[src/rtl/div_remainder_ctrl.sv]
// div_remainder_ctrl: 32-iteration restoring divider stage that drives the divisor register write-control.
// Define DIV_REMAINDER_SIGNED_EN for two's complement operands; unsigned otherwise.
module div_remainder_ctrl #(
    parameter int WIDTH = 32,
    parameter int CNT_W = 6
) (
    input  logic             clk,
    input  logic             reset,
    input  logic             start,
    input  logic [WIDTH-1:0] dividend_in,
    input  logic [WIDTH-1:0] divisor_in,
    output logic             w_ctrl_out,
    output logic             busy,
    output logic             done,
    output logic             div_by_zero,
    output logic [WIDTH-1:0] quotient_out,
    output logic [WIDTH-1:0] remainder_out
);
    localparam logic [1:0] IDLE = 2'd0, LOAD = 2'd1, ITER = 2'd2, DONE = 2'd3;
    logic [1:0]         state;
    logic [2*WIDTH-1:0] rem, rem_nxt;
    logic [WIDTH-1:0]   dvs, sub, dvd_mag, dvs_mag, q_fin, r_fin;
    logic [CNT_W-1:0]   cnt;
    logic               neg;
    // Borrow of the WIDTH+1-bit partial minus divisor; the low bits of the difference suffice otherwise.
    assign neg     = rem[2*WIDTH-1:WIDTH-1] < {1'b0, dvs};
    assign sub     = rem[2*WIDTH-2:WIDTH-1] - dvs;
    assign rem_nxt = neg ? {rem[2*WIDTH-2:0], 1'b0} : {sub, rem[WIDTH-2:0], 1'b1};
    assign w_ctrl_out = state == LOAD;
    assign busy       = state == LOAD || state == ITER;
    assign done       = state == DONE;
`ifdef DIV_REMAINDER_SIGNED_EN
    logic q_neg, r_neg;
    assign dvd_mag = rem[WIDTH-1] ? -rem[WIDTH-1:0] : rem[WIDTH-1:0];
    assign dvs_mag = divisor_in[WIDTH-1] ? -divisor_in : divisor_in;
    assign q_fin   = q_neg ? -rem_nxt[WIDTH-1:0] : rem_nxt[WIDTH-1:0];
    assign r_fin   = r_neg ? -rem_nxt[2*WIDTH-1:WIDTH] : rem_nxt[2*WIDTH-1:WIDTH];
    always_ff @(posedge clk) begin
        if (!reset) begin
            q_neg <= 1'b0;
            r_neg <= 1'b0;
        end else if (state == LOAD) begin
            q_neg <= rem[WIDTH-1] ^ divisor_in[WIDTH-1];
            r_neg <= rem[WIDTH-1];
        end
    end
`else
    assign dvd_mag = rem[WIDTH-1:0];
    assign dvs_mag = divisor_in;
    assign q_fin   = rem_nxt[WIDTH-1:0];
    assign r_fin   = rem_nxt[2*WIDTH-1:WIDTH];
`endif
    always_ff @(posedge clk) begin
        if (!reset) begin
            state         <= IDLE;
            cnt           <= '0;
            rem           <= '0;
            dvs           <= '0;
            div_by_zero   <= 1'b0;
            quotient_out  <= '0;
            remainder_out <= '0;
        end else begin
            case (state)
                IDLE: if (start) begin
                    rem           <= {{WIDTH{1'b0}}, dividend_in};
                    div_by_zero   <= 1'b0;
                    quotient_out  <= '0;
                    remainder_out <= '0;
                    state         <= LOAD;
                end
                LOAD: begin
                    dvs <= dvs_mag;
                    if (divisor_in == '0) begin
                        quotient_out  <= '1;
                        remainder_out <= rem[WIDTH-1:0];
                        div_by_zero   <= 1'b1;
                        state         <= DONE;
                    end else begin
                        rem   <= {{WIDTH{1'b0}}, dvd_mag};
                        cnt   <= '0;
                        state <= ITER;
                    end
                end
                ITER: begin
                    rem <= rem_nxt;
                    cnt <= cnt + 1'b1;
                    if (cnt == CNT_W'(WIDTH - 1)) begin
                        quotient_out  <= q_fin;
                        remainder_out <= r_fin;
                        state         <= DONE;
                    end
                end
                default: state <= IDLE;
            endcase
        end
    end
endmodule

[config.mk]
export PLATFORM = ihp-sg13g2
export DESIGN_NAME = div_remainder_ctrl
export DESIGN_NICKNAME = d
export VERILOG_FILES = /design/src/rtl/div_remainder_ctrl.sv
export SDC_FILE = /design/constraint.sdc
export NUM_CORES = 1
export LEC_CHECK = 0
export BUFFER_PORTS_ARGS = -buffer_cell sg13g2_buf_4
export CAP_MARGIN = 20
export CORE_MARGIN = 18
export CORE_UTILIZATION = 53
export DETAILED_ROUTE_END_ITERATION = 12
export PLACE_DENSITY = 0.79
export RECOVER_POWER = 100
export SLEW_MARGIN = 10
export SYNTH_ARGS = -nofsm -noshare
export SYNTH_HDL_FRONTEND = slang
export SYNTH_SLANG_ARGS = --single-unit
[constraint.sdc]
create_clock -name clk -period 4.5 [get_ports clk]
set_clock_uncertainty 0.15 [all_clocks]
set_input_delay 0.225 -clock clk [delete_from_list [all_inputs] [get_ports clk]]
set_output_delay 0.225 -clock clk [all_outputs]
set_load 0.03 [all_outputs]
Word level (Yosys, flattened, before mapping)
Cells that the tools add are included.
{"block": "word_totals", "word_cells": 53, "reg_bits": 169, "inputBits": 67, "out_inout_bits": 68}
{"block": "classes", "n_mux": 20, "add_sub_neg": 2, "n_lt_le_gt_ge": 1, "bitwise_logic": 1, "eq_ne": 8, "reduce_logical": 13}
{"cell": "$mux W64", "n": 3}
{"cell": "$pmux W32 S3", "n": 2}
{"cell": "$pmux W64 S3", "n": 1}
{"cell": "$mux W32", "n": 5}
{"cell": "$lt A33 B32 Y1", "n": 1}
{"cell": "$logic_not A32 Y1", "n": 1}
{"cell": "$sub A32 B32 Y32", "n": 1}
{"cell": "$pmux W6 S2", "n": 1}
{"cell": "$reduce_and A3 Y1", "n": 3}
{"cell": "$add A6 B1 Y6 const B", "n": 1}
{"cell": "$eq A6 B5 Y1 const B", "n": 1}
{"cell": "$mux W6", "n": 1}
{"cell": "$pmux W2 S3", "n": 1}
{"cell": "$reduce_bool A2 Y1", "n": 3}
{"cell": "$eq A2 B2 Y1 const B", "n": 2}
{"cell": "$mux W2", "n": 2}
{"cell": "$ne A2 B1 Y1 const B", "n": 2}
{"cell": "$ne A2 B2 Y1 const B", "n": 2}
{"cell": "$reduce_and A2 Y1", "n": 2}
{"cell": "$reduce_and A4 Y1", "n": 1}
{"cell": "$mux W1", "n": 3}
{"cell": "$reduce_bool A3 Y1", "n": 1}
{"cell": "$eq A2 B1 Y1 const B", "n": 1}
{"cell": "$logic_not A2 Y1", "n": 1}
{"cell": "other kinds (3)", "n": 3}

Longest topological paths before layout
Gate-level depths: netlist (run 1).
{"block": "depth", "word_depth": 4, "mapped_depth": 17, "mapped_depth_nobuf": 12}

Worst setup path before layout (run 1)
OpenSTA, ideal clock, no wires.
{"block": "synth_path", "kind": "flip-flop to flip-flop", "start": "register dvs[1]", "end": "register remainder_out[18]", "t_required_ps": 4225, "path_stages_with_launch": 16, "slack_ps": 2353, "arrival_time_ps": 1871, "path_buffers": 3, "synth_period_minus_slack_ps": 2147, "setup_ps": 125, "path_cell_list": "dfrbpq_1 -> nand2b_1 -> a221oi_1 -> o21ai_1 -> buf_2 -> a21o_1 -> a21oi_1 -> or3_1 -> buf_2 -> and2_1 -> buf_2 -> a221oi_1 -> nor3_1 -> mux2_1 -> mux2_1 -> o21ai_1"}
{"block": "synth_between", "elab_chain_len": 4, "word_cells_on_any_way": 5, "cone_classes": "1 x add/sub; 1 x order compare; 3 x mux"}
{"element": "start: declaration", "line_no": "22", "text": "logic [WIDTH-1:0] dvs, sub, dvd_mag, dvs_mag, q_fin, r_fin;"}
{"element": "start signal: assignment", "line_no": "72", "text": "dvs <= dvs_mag;"}
{"element": "$sub A32 B32 Y32 / $lt A33 B32 Y1 (equally long branches)", "line_no": "27, 26"}
{"element": "$mux W64 (*)", "line_no": "28", "text": "assign rem_nxt = neg ? {rem[2*WIDTH-2:0], 1'b0} : {sub, rem[WIDTH-2:0], 1'b1};"}
{"element": "$mux W32 (*)", "line_no": "87", "text": "if (cnt == CNT_W'(WIDTH - 1)) begin"}
{"element": "$pmux W32 S3 (*)", "line_no": "63", "text": "case (state)"}
{"element": "end signal: assignment", "line_no": "75", "text": "remainder_out <= rem[WIDTH-1:0];"}
{"element": "end signal: assignment", "line_no": "89", "text": "remainder_out <= r_fin;"}
{"element": "end: declaration", "line_no": "17", "text": "output logic [WIDTH-1:0] remainder_out"}
Every way passes the cells marked *; elsewhere a longest branch is shown, timed or not. The select of a mux whose other input is x is not followed.
A chain may end at the register's enable or synchronous reset.

Final worst setup path (run 1)
{"block": "layout_path", "start": "register dvs[0]", "end": "register remainder_out[10]"}
Same word-level chain as after synthesis.

==> results.sh, run 1 <==
export IMPL_status="finished, violations left"
export IMPL_violations="fanout limit"
export IMPL_slew_violations=0
export IMPL_whs_ns=0.02041
export IMPL_cts_sinks=169
export IMPL_avgRoutedWirePerCell_um=25.65
export IMPL_p_switching_mw=1.015
export IMPL_internal_power_mw=3.483
export IMPL_root_buffer="buf_8"
export IMPL_cts_setup_buffers=0
export IMPL_final_cell_mix="212 x a21oi_1, 184 x buf_1, 170 x o21ai_1, 169 x dfrbpq_1, 169 x tiehi"
export IMPL_io_pins=135
export IMPL_drc=0
export IMPL_cp_end_kind="flop"
export IMPL_grt_ovfl_total=0
export IMPL_synth_cell_types=34
export IMPL_fin_area_sq_um=23340
export IMPL_dp_hpwl_mm=33.34
export IMPL_dieWidth_um=222.8
export IMPL_reg2reg_slack_ns=1.03
export IMPL_antenna_found_initial=0
export IMPL_ys_seq_area_share_pct=44.78
export IMPL_portBuffers=134
export IMPL_gp_congestion=0.5320
export IMPL_tap_cells=0
export IMPL_cts_inserted_buffers=49
export IMPL_post_route_period_util_pct=77.12
export IMPL_syn_instance_count=1275
export IMPL_utilization_pct=67.67
export IMPL_setup_slack_ns=1.030
export IMPL_hold_path_class="in2reg"
export IMPL_ys_seq_elements=169
export IMPL_wl_mm=43.11
export IMPL_first_pass_iters=5
export IMPL_finalPower_mw=4.499
export IMPL_core_sq_um=34500
export IMPL_rsz0062_at_grt="false"
export IMPL_vias_per_cell=6.057
export IMPL_final_common_cell="a21oi_1"
export IMPL_synthFlopType="dfrbpq_1"
export IMPL_cts_tree="done"
export IMPL_cts_max_level=5
export IMPL_drt_iter0_drc=604
export IMPL_setup_viol=0
export IMPL_max_freq_mhz=288.1
export IMPL_synth_area_leaders="dfrbpq_1 45%, a21oi_1 10%, o21ai_1 8.3%"
export IMPL_critPathLaunchType="flop"
export IMPL_cts_clk_slew_worst_paths_ns=0.03
export IMPL_seqPwrFrac_pct=49.1
export IMPL_die_area_sq_um=49630
export IMPL_p_leak_nw=838.8
export IMPL_groute_usage_overall_pct=11.53
export IMPL_pre_cts_ws_ns=1.235
export IMPL_vias=10180
export IMPL_syn_to_final_growth_pct=26.25
export IMPL_clock_latency_ns=0.37
export IMPL_comb_power_share_pct=16.0
export IMPL_ir_drop_v=0.002719
export IMPL_fin_nets=1741
export IMPL_critPathKind="reg2reg"
export IMPL_crit_arrival_ns=3.57
export IMPL_ctsLongestPathBuffers=3
export IMPL_worstRegToRegCells=15
export IMPL_max_slew_margin_pct=78.21
export IMPL_stdcell_count=1681
export IMPL_syn_area_sq_um=18490
export IMPL_fin_tns_setup_ns=0
export IMPL_holdPathStages=4
export IMPL_cp_max_fo=8
export IMPL_grt_pass1_wl_mm=67.39
export IMPL_synth_area_leader_cell="dfrbpq_1"
export IMPL_place_area_sq_um=21590
export IMPL_syn_avg_cell_area_sq_um=14.50
export IMPL_p_per_area_nw_per_um2=192.7
export IMPL_nFillCells=1721
export IMPL_rows=49
export IMPL_hold_viol=0
export IMPL_grt_pass1_vias=10170
export IMPL_drive_gt1_share_pct=6.901
export IMPL_pwr_share_clk_pct=34.9
export IMPL_synth_warning_count=1
export IMPL_crit_required_ns=4.60
export IMPL_synth_top_area_share_pct=44.78
export IMPL_diodes=0
export IMPL_antenna_left=0
export IMPL_switching_share_pct=22.57
export IMPL_start_util_pct=53.60
export IMPL_max_cap_violations=0
export IMPL_drv_fanout=1
export IMPL_fin_crit_ns=3.470
export IMPL_grt_start_max_net_pins=17
export IMPL_dp_cells=1578
export IMPL_die_h_um=222.8
export IMPL_worstMarginPinSlew_ns=0.5464
-- per-layer routing --
layer	share of wire, %	routed length, um	GRT usage [%]
Metal2	52	22320	28.64
Metal3	44	18990	18.45
Metal4	4.1	1782	0.06207
Metal5	0.030	13	0
-- worst paths after layout --
kind	start	endpoint
max	dvs[0]	remainder_out[10]
min	dividend_in[15]	rem[15]
max reg2reg	dvs[0]	remainder_out[10]
min reg2reg	quotient_out[19]	quotient_out[19]
-- logic make-up (layout without fill, tap and decap cells) --
| kind of cell | count (synthesis) | after routing | share of synthesized area, % |
|---|---|---|---|
| buffers and inverters | 153 | 391 | 6.045 |
| XOR/XNOR | 51 | 51 | 4.004 |
| AND/OR/NAND/NOR | 438 | 438 | 20.76 |
| flip-flops | 169 | 169 | 44.78 |
| other | 1 | 169 | 0.03925 |
| AO/OA/AOI/OAI | 460 | 460 | 24.08 |
| multiplexers | 3 | 3 | 0.2944 |
-- timing repair --
| action | CTS | global route |
|---|---|---|
| endpoints found under the hold margin | 44 | 1 |
| gates resized for setup | 0 | 0 |
| hold buffers | 44 | 1 |
-- Yosys cell counts, types with 5 or more instances --
master / n
a21oi_1: 210
o21ai_1: 170
dfrbpq_1: 169
nor2_1: 117
nand2_1: 103
buf_1: 99
nand2b_1: 40
inv_1: 37
or3_1: 35
and2_1: 33
a21o_1: 32
xnor2_1: 31
a22oi_1: 27
nor2b_1: 25
xor2_1: 20
nor3_1: 18
a221oi_1: 17
nand3_1: 17
nand4_1: 13
nor4_1: 13
buf_2: 11
and3_1: 6
or2_1: 6
nand3b_1: 5
-- critical path: stages (launching register included) --
cell	delay (ns)
dfrbpq_1	0.19
nor2b_1	0.17
a221oi_1	0.15
o21ai_1	0.26
a21o_1	0.17
a21oi_1	0.17
a221oi_1	0.52
o21ai_1	0.21
o21ai_1	0.29
buf_1	0.22
buf_1	0.20
buf_1	0.20
nor2_1	0.10
xor2_1	0.16
a22oi_1	0.09
a21oi_1	0.09
-- flip-flops by register name, indices dropped and copies added (netlist names) --
signal         count
cnt                6
div_by_zero        1
dvs               32
quotient_out      32
rem               64
remainder_out     32
state              2
-- cell type report --
| type | count | area, sq um | area share (%) |
|---|---|---|---|
| Clock buffer | 49 | 1504 | 6.443 |
| Timing Repair Buffer | 295 | 3028 | 12.97 |
| Multi-Input combinational cell | 952 | 9050 | 38.77 |
| Tie cell | 169 | 1227 | 5.254 |
| Clock inverter | 9 | 48.99 | 0.2099 |
| Sequential cell | 169 | 8279 | 35.47 |
| Inverter | 38 | 206.8 | 0.8861 |
-- power by group through the flow --
stage	clock, mW	sequential (mW)	combinational [mW]
finish	1.57	2.21	0.718
global route	1.64	2.22	0.787
floorplan	0	2.23	0.487
CTS	1.58	2.21	0.739
global placement	0	2.23	0.692
detailed placement	0	2.23	0.706
Note: power is estimated with default switching activity, not from simulation.
==> run 2, diff against run 1 <==
==> constraint.sdc (replaced) <==
create_clock -name clk -period 3.3 [get_ports clk]
set_clock_uncertainty 0.15 [all_clocks]
set_input_delay 0.165 -clock clk [delete_from_list [all_inputs] [get_ports clk]]
set_output_delay 0.165 -clock clk [all_outputs]
set_load 0.03 [all_outputs]
==> run 2 against run 1 <==
  * Sequential power rose by 36%
  * Non-clock buffer count rose by 29
  * Die area is the same
  * Register-to-register slack worse by 0.65 ns
  * Combinational power is 41% higher
  * Cell count increased by 1.7%
  * Critical endpoint is now remainder_out[8]
  * Hold slack is essentially flat
  * Flip-flop and latch count unchanged
  * The flow still finishes with violations (fanout limit)
  * Worst setup slack lost 0.65 ns
  * Clock power is 36% higher
==> results.sh, run 2 (synthesized netlist as in run 1, its figures left out) <==
export IMPL_drc=0
export IMPL_max_cap_violations=0
export IMPL_first_pass_iters=5
export IMPL_rows=49
export IMPL_worstRegToRegCells=14
export IMPL_grt_start_max_net_pins=17
export IMPL_fin_crit_ns=2.922
export IMPL_vias=10310
export IMPL_holdPathStages=4
export IMPL_setup_viol=0
export IMPL_drt_iter0_drc=683
export IMPL_p_leak_nw=821.6
export IMPL_dieWidth_um=222.8
export IMPL_nFillCells=1678
export IMPL_clock_latency_ns=0.37
export IMPL_diodes=0
export IMPL_whs_ns=0.02067
export IMPL_slew_violations=0
export IMPL_hold_path_class="in2reg"
export IMPL_tap_cells=0
export IMPL_reg2reg_to="remainder_out[8]"
export IMPL_cp_end_kind="flop"
export IMPL_reg2reg_slack_ns=0.38
export IMPL_root_buffer="buf_8"
export IMPL_gp_congestion=0.5466
export IMPL_post_route_period_util_pct=88.53
export IMPL_violations="fanout limit"
export IMPL_final_cell_mix="211 x a21oi_1, 191 x buf_1, 170 x o21ai_1, 169 x dfrbpq_1, 169 x tiehi"
export IMPL_core_sq_um=34500
export IMPL_antenna_left=0
export IMPL_p_per_area_nw_per_um2=259.8
export IMPL_antenna_found_initial=0
export IMPL_status="finished, violations left"
export IMPL_top_layer_used="Metal4"
export IMPL_grt_ovfl_total=0
export IMPL_min_to="rem[31]"
export IMPL_die_h_um=222.8
export IMPL_die_area_sq_um=49630
export IMPL_critPathKind="reg2reg"
export IMPL_hold_viol=0
export IMPL_cts_resized=0
export IMPL_cts_setup_buffers=0
export IMPL_groute_usage_overall_pct=11.62
export IMPL_wl_mm=43.47
export IMPL_crit_arrival_ns=3.01
export IMPL_drv_fanout=1
export IMPL_fin_tns_setup_ns=0
export IMPL_avgRoutedWirePerCell_um=25.42
export IMPL_ir_drop_v=0.005494
export IMPL_top_register="rem"
export IMPL_ctsLongestPathBuffers=3
export IMPL_cts_sinks=169
export IMPL_cts_inserted_buffers=49
export IMPL_crit_required_ns=3.39
export IMPL_cts_clk_slew_worst_paths_ns=0.03
export IMPL_stdcell_count=1710
export IMPL_drt_metal2_wl_mm=22.13
export IMPL_grt_pass1_wl_mm=68.41
export IMPL_worstMarginPinSlew_ns=0.4623
export IMPL_max_freq_mhz=342.3
export IMPL_start_util_pct=53.60
export IMPL_critPathLaunchType="flop"
export IMPL_rsz0062_at_grt="false"
export IMPL_wl_metal3_mm=18.99
export IMPL_cp_max_fo=8
export IMPL_grt_pass1_vias=10260
export IMPL_portBuffers=134
export IMPL_syn_to_final_growth_pct=28.50
export IMPL_r2r_start="dvs[0]"
export IMPL_vias_per_cell=6.029
export IMPL_cts_hold_fix_buffers=65
export IMPL_cts_tree="done"
export IMPL_drive_gt1_share_pct=6.959
export IMPL_routed_wl_metal4_mm=2.347
export IMPL_largest_reg_flops=64
export IMPL_fin_nets=1770
export IMPL_final_common_cell="a21oi_1"
export IMPL_max_slew_margin_pct=81.56
export IMPL_dp_hpwl_mm=33.03
export IMPL_io_pins=135
export IMPL_dp_cells=1587
export IMPL_cts_max_level=5
export IMPL_min_delay_start="dividend_in[31]"
export IMPL_setup_slack_ns=0.3784
export IMPL_pre_cts_ws_ns=0.5078
-- run 2: cell types whose count changed in the layout (fill, tap and decap cells not counted), sizes merged --
cell         delta
dlygate4sd3    +20
buf             +9
-- run 2: worst max-delay path by stage --
stage	start	to	slack [ns]	cells after the start
6_report	dvs[0]	remainder_out[8]	0.38	14
5_1_grt	dvs[0]	remainder_out[8]	0.14	14
4_1_cts	dvs[0]	remainder_out[8]	0.44	14
3_5_place_dp	dvs[0]	remainder_out[28]	0.51	14
3_3_place_gp	dvs[0]	remainder_out[9]	0.65	14
2_1_floorplan	dvs[1]	remainder_out[18]	1.15	15
-- run 2: through the flow --
step                total power, mW  util, %  cell area (sq um)
floorplan                     3.706        -              19710
global placement              3.997    62.82              21670
detailed placement            4.018    62.82              21670
CTS                           6.202    70.40              24290
global route                  6.384    68.88              23760
finish                        6.172    68.88              23760
-- run 2: critical path: stages, from the launching register on --
cell and delay (ns):
dfrbpq_1 0.19, nor2b_1 0.18, a221oi_1 0.16, o21ai_1 0.28
a21o_1 0.19, a21oi_2 0.11, a221oi_1 0.26, o21ai_1 0.15
o21ai_1 0.35, buf_8 0.18, buf_1 0.16, nor2_1 0.11
xnor2_1 0.14, a22oi_1 0.10, a21oi_1 0.09
-- run 2: area by class of cell --
cell class,count,area [sq um],area share (%)
clock buffer,49,1504,6.331
clock inverter,9,48.99,0.2062
inverter,38,206.8,0.8706
multi-input combinational,952,9056,38.11
sequential,169,8279,34.85
tie,169,1227,5.162
timing repair buffer,324,3438,14.47
-- run 2: metal layers --
metal	track usage, %	vias up
Metal1	-	5250
Metal5	0	-
Metal3	18.15	361
Metal2	28.95	4699
Metal4	0.5409	0
-- run 2: report_power, final --
part           switching, mW  internal (mW)  total, mW
sequential            0.0844           2.93       3.01
combinational          0.611          0.403       1.01
clock                  0.697           1.45       2.14
total                   1.39           4.78       6.17
==> run 3, diff against run 2 <==
--- a/config.mk
+++ b/config.mk
@@ -8,11 +8,11 @@
 export BUFFER_PORTS_ARGS = -buffer_cell sg13g2_buf_4
 export CAP_MARGIN = 20
 export CORE_MARGIN = 18
-export CORE_UTILIZATION = 53
+export CORE_UTILIZATION = 30
 export DETAILED_ROUTE_END_ITERATION = 12
-export PLACE_DENSITY = 0.79
+export PLACE_DENSITY = 0.51
 export RECOVER_POWER = 100
-export SLEW_MARGIN = 10
+export SLEW_MARGIN = 20
 export SYNTH_ARGS = -nofsm -noshare
 export SYNTH_HDL_FRONTEND = slang
 export SYNTH_SLANG_ARGS = --single-unit
==> run 3 against run 2 <==
  * The run still ends with fanout limit unresolved
  * Cell count is the same
  * First-iteration DRC count shrank 33%
  * Worst setup slack gained 0.030 ns
  * Sequential power is essentially flat
  * Die area grew 63%
  * Global-route usage shrank 4.1 points
  * Final area is essentially flat
  * Wire length grew 6.3%
  * Critical path type unchanged
  * Largest power group unchanged
  * Highest routed layer is now Metal5
==> results.sh, run 3 (synthesized netlist as in run 1, its figures left out) <==
export IMPL_cp_end_kind="flop"
export IMPL_violations="fanout limit"
export IMPL_grt_ovfl_total=0
export IMPL_die_area_sq_um=80810
export IMPL_setup_viol=0
export IMPL_pwr_share_clk_pct=34.9
export IMPL_post_route_period_util_pct=87.62
export IMPL_antenna_left=0
export IMPL_drive_gt1_share_pct=7.076
export IMPL_io_pins=135
export IMPL_largest_reg_flops=64
export IMPL_syn_to_final_growth_pct=28.60
export IMPL_comb_power_share_pct=16.2
export IMPL_hold_viol=0
export IMPL_tap_cells=0
export IMPL_max_cap_violations=0
export IMPL_max_slew_margin_pct=83.27
export IMPL_clock_latency_ns=0.38
export IMPL_ctsLongestPathBuffers=3
export IMPL_critPathLaunchType="flop"
export IMPL_grt_pass1_vias=10300
export IMPL_cts_clk_slew_worst_paths_ns=0.03
export IMPL_status="finished, violations left"
export IMPL_rsz0062_at_grt="false"
export IMPL_stdcell_count=1710
export IMPL_hold_path_class="reg2reg"
export IMPL_vias_per_cell=5.763
export IMPL_top_register="rem"
export IMPL_p_per_area_nw_per_um2=259.6
export IMPL_cts_sinks=169
export IMPL_avgRoutedWirePerCell_um=27.02
export IMPL_ir_drop_v=0.007300
export IMPL_grt_pass1_wl_mm=70.19
export IMPL_crit_cells=14
export IMPL_cts_tree="done"
export IMPL_first_pass_iters=4
export IMPL_setup_slack_ns=0.4084
export IMPL_internal_power_mw=4.773
export IMPL_cts_inserted_buffers=49
export IMPL_switching_share_pct=22.65
export IMPL_max_stage_delay_ns=0.25
export IMPL_place_area_sq_um=21670
export IMPL_die_h_um=284.3
export IMPL_final_common_cell="a21oi_1"
export IMPL_crit_required_ns=3.39
export IMPL_pre_cts_ws_ns=0.5235
export IMPL_reg2reg_to="remainder_out[22]"
export IMPL_path_cells="nand2b_1 > a221oi_1 > o21ai_1 > a21o_1 > a21oi_1 > a221oi_1 > o21ai_1 > o21ai_1 > buf_1 > buf_2 > nor4_2 > xor2_1 > a22oi_1 > a21oi_1"
export IMPL_path_buf_inv=2
export IMPL_dp_hpwl_mm=36.96
export IMPL_portBuffers=134
export IMPL_max_freq_mhz=345.8
export IMPL_fin_tns_setup_ns=0
export IMPL_cp_max_fo=8
export IMPL_wl_mm=46.21
export IMPL_critPathKind="reg2reg"
export IMPL_rows=65
export IMPL_antenna_found_initial=0
export IMPL_vias=9855
export IMPL_seqPwrFrac_pct=48.9
export IMPL_start_util_pct=30.38
export IMPL_dieWidth_um=284.3
export IMPL_crit_arrival_ns=2.98
export IMPL_groute_usage_overall_pct=7.477
export IMPL_drt_iter0_drc=458
export IMPL_whs_ns=0.1514
export IMPL_r2r_start="dvs[1]"
export IMPL_crit_slowest_cell="a221oi_1"
export IMPL_reg2reg_slack_ns=0.41
export IMPL_slew_violations=0
export IMPL_diodes=0
export IMPL_p_leak_nw=2428
export IMPL_fin_area_sq_um=23780
export IMPL_final_cell_mix="212 x a21oi_1, 189 x buf_1, 170 x o21ai_1, 169 x dfrbpq_1, 169 x tiehi"
export IMPL_root_buffer="buf_8"
export IMPL_dp_cells=1586
export IMPL_fin_nets=1770
export IMPL_p_switching_mw=1.398
export IMPL_cts_max_level=5
export IMPL_worstMarginPinSlew_ns=0.4194
export IMPL_drv_fanout=1
export IMPL_core_sq_um=60860
export IMPL_grt_start_max_net_pins=17
export IMPL_gp_congestion=0.5225
export IMPL_crit_start="dvs[1]"
export IMPL_drc=0
export IMPL_crit_top_cell="o21ai_1"
export IMPL_fin_crit_ns=2.892
export IMPL_crit_family="compound AO/OA/AOI/OAI gates"
export IMPL_crit_path_end="remainder_out[22]"
export IMPL_worstRegToRegCells=14
[run 3: worst min-delay path by stage]
| stage | from | end | slack (ns) | cells after the start |
|---|---|---|---|---|
| after floorplan | divisor_in[0] | dvs[0] | 0.12 | 2 |
| after global placement | cnt[5] | cnt[5] | 0.14 | 2 |
| after detailed placement | cnt[3] | cnt[3] | 0.15 | 1 |
| after CTS | cnt[5] | cnt[5] | 0.16 | 2 |
| after global routing | divisor_in[3] | dvs[3] | 0.17 | 4 |
| final | quotient_out[11] | quotient_out[11] | 0.15 | 2 |
[run 3: worst register-to-register path: stages (launching register included)]
cell,delay [ns]
dfrbpq_1,0.20
nand2b_1,0.11
a221oi_1,0.25
o21ai_1,0.22
a21o_1,0.16
a21oi_1,0.24
a221oi_1,0.18
o21ai_1,0.20
o21ai_1,0.23
buf_1,0.17
buf_2,0.15
nor4_2,0.17
xor2_1,0.16
a22oi_1,0.08
a21oi_1,0.08
[run 3: layer usage]
metal   global-route usage [%]  wire, um  vias to the layer above
Metal1                       -         -                     5238
Metal5                       0         3                        -
Metal4                 0.07460       694                        2
Metal2                   17.02     22810                     4491
Metal3                   13.16     22690                      124
[run 3: timing repair]
item,CTS,global route
hold buffers,66,0
endpoints found under the hold margin,74,0
gates resized for setup,0,0
setup buffers,0,0
[run 3: cell type report]
cell class / instances / area, sq um
clock inverter: 9 / 48.99
timing repair buffer: 324 / 3449
clock buffer: 49 / 1504
tie: 169 / 1227
fill: 3934 / 37080
sequential: 169 / 8279
multi-input combinational: 952 / 9065
inverter: 38 / 206.8
[run 3: power by group through the flow]
stage               Sequential, mW  Combinational [mW]  Clock (mW)
floorplan                     3.04               0.664           0
global placement              3.05               0.981           0
detailed placement            3.05               0.987           0
CTS                           3.02                1.05        2.19
global route                  3.03                1.11        2.29
finish                        3.02                1.00        2.16
[run 3: metrics by stage]
step	power, mW	util (%)
floorplan	3.706	-
global placement	4.030	35.60
detailed placement	4.036	35.60
CTS	6.256	39.93
global route	6.432	39.08
finish	6.174	39.08
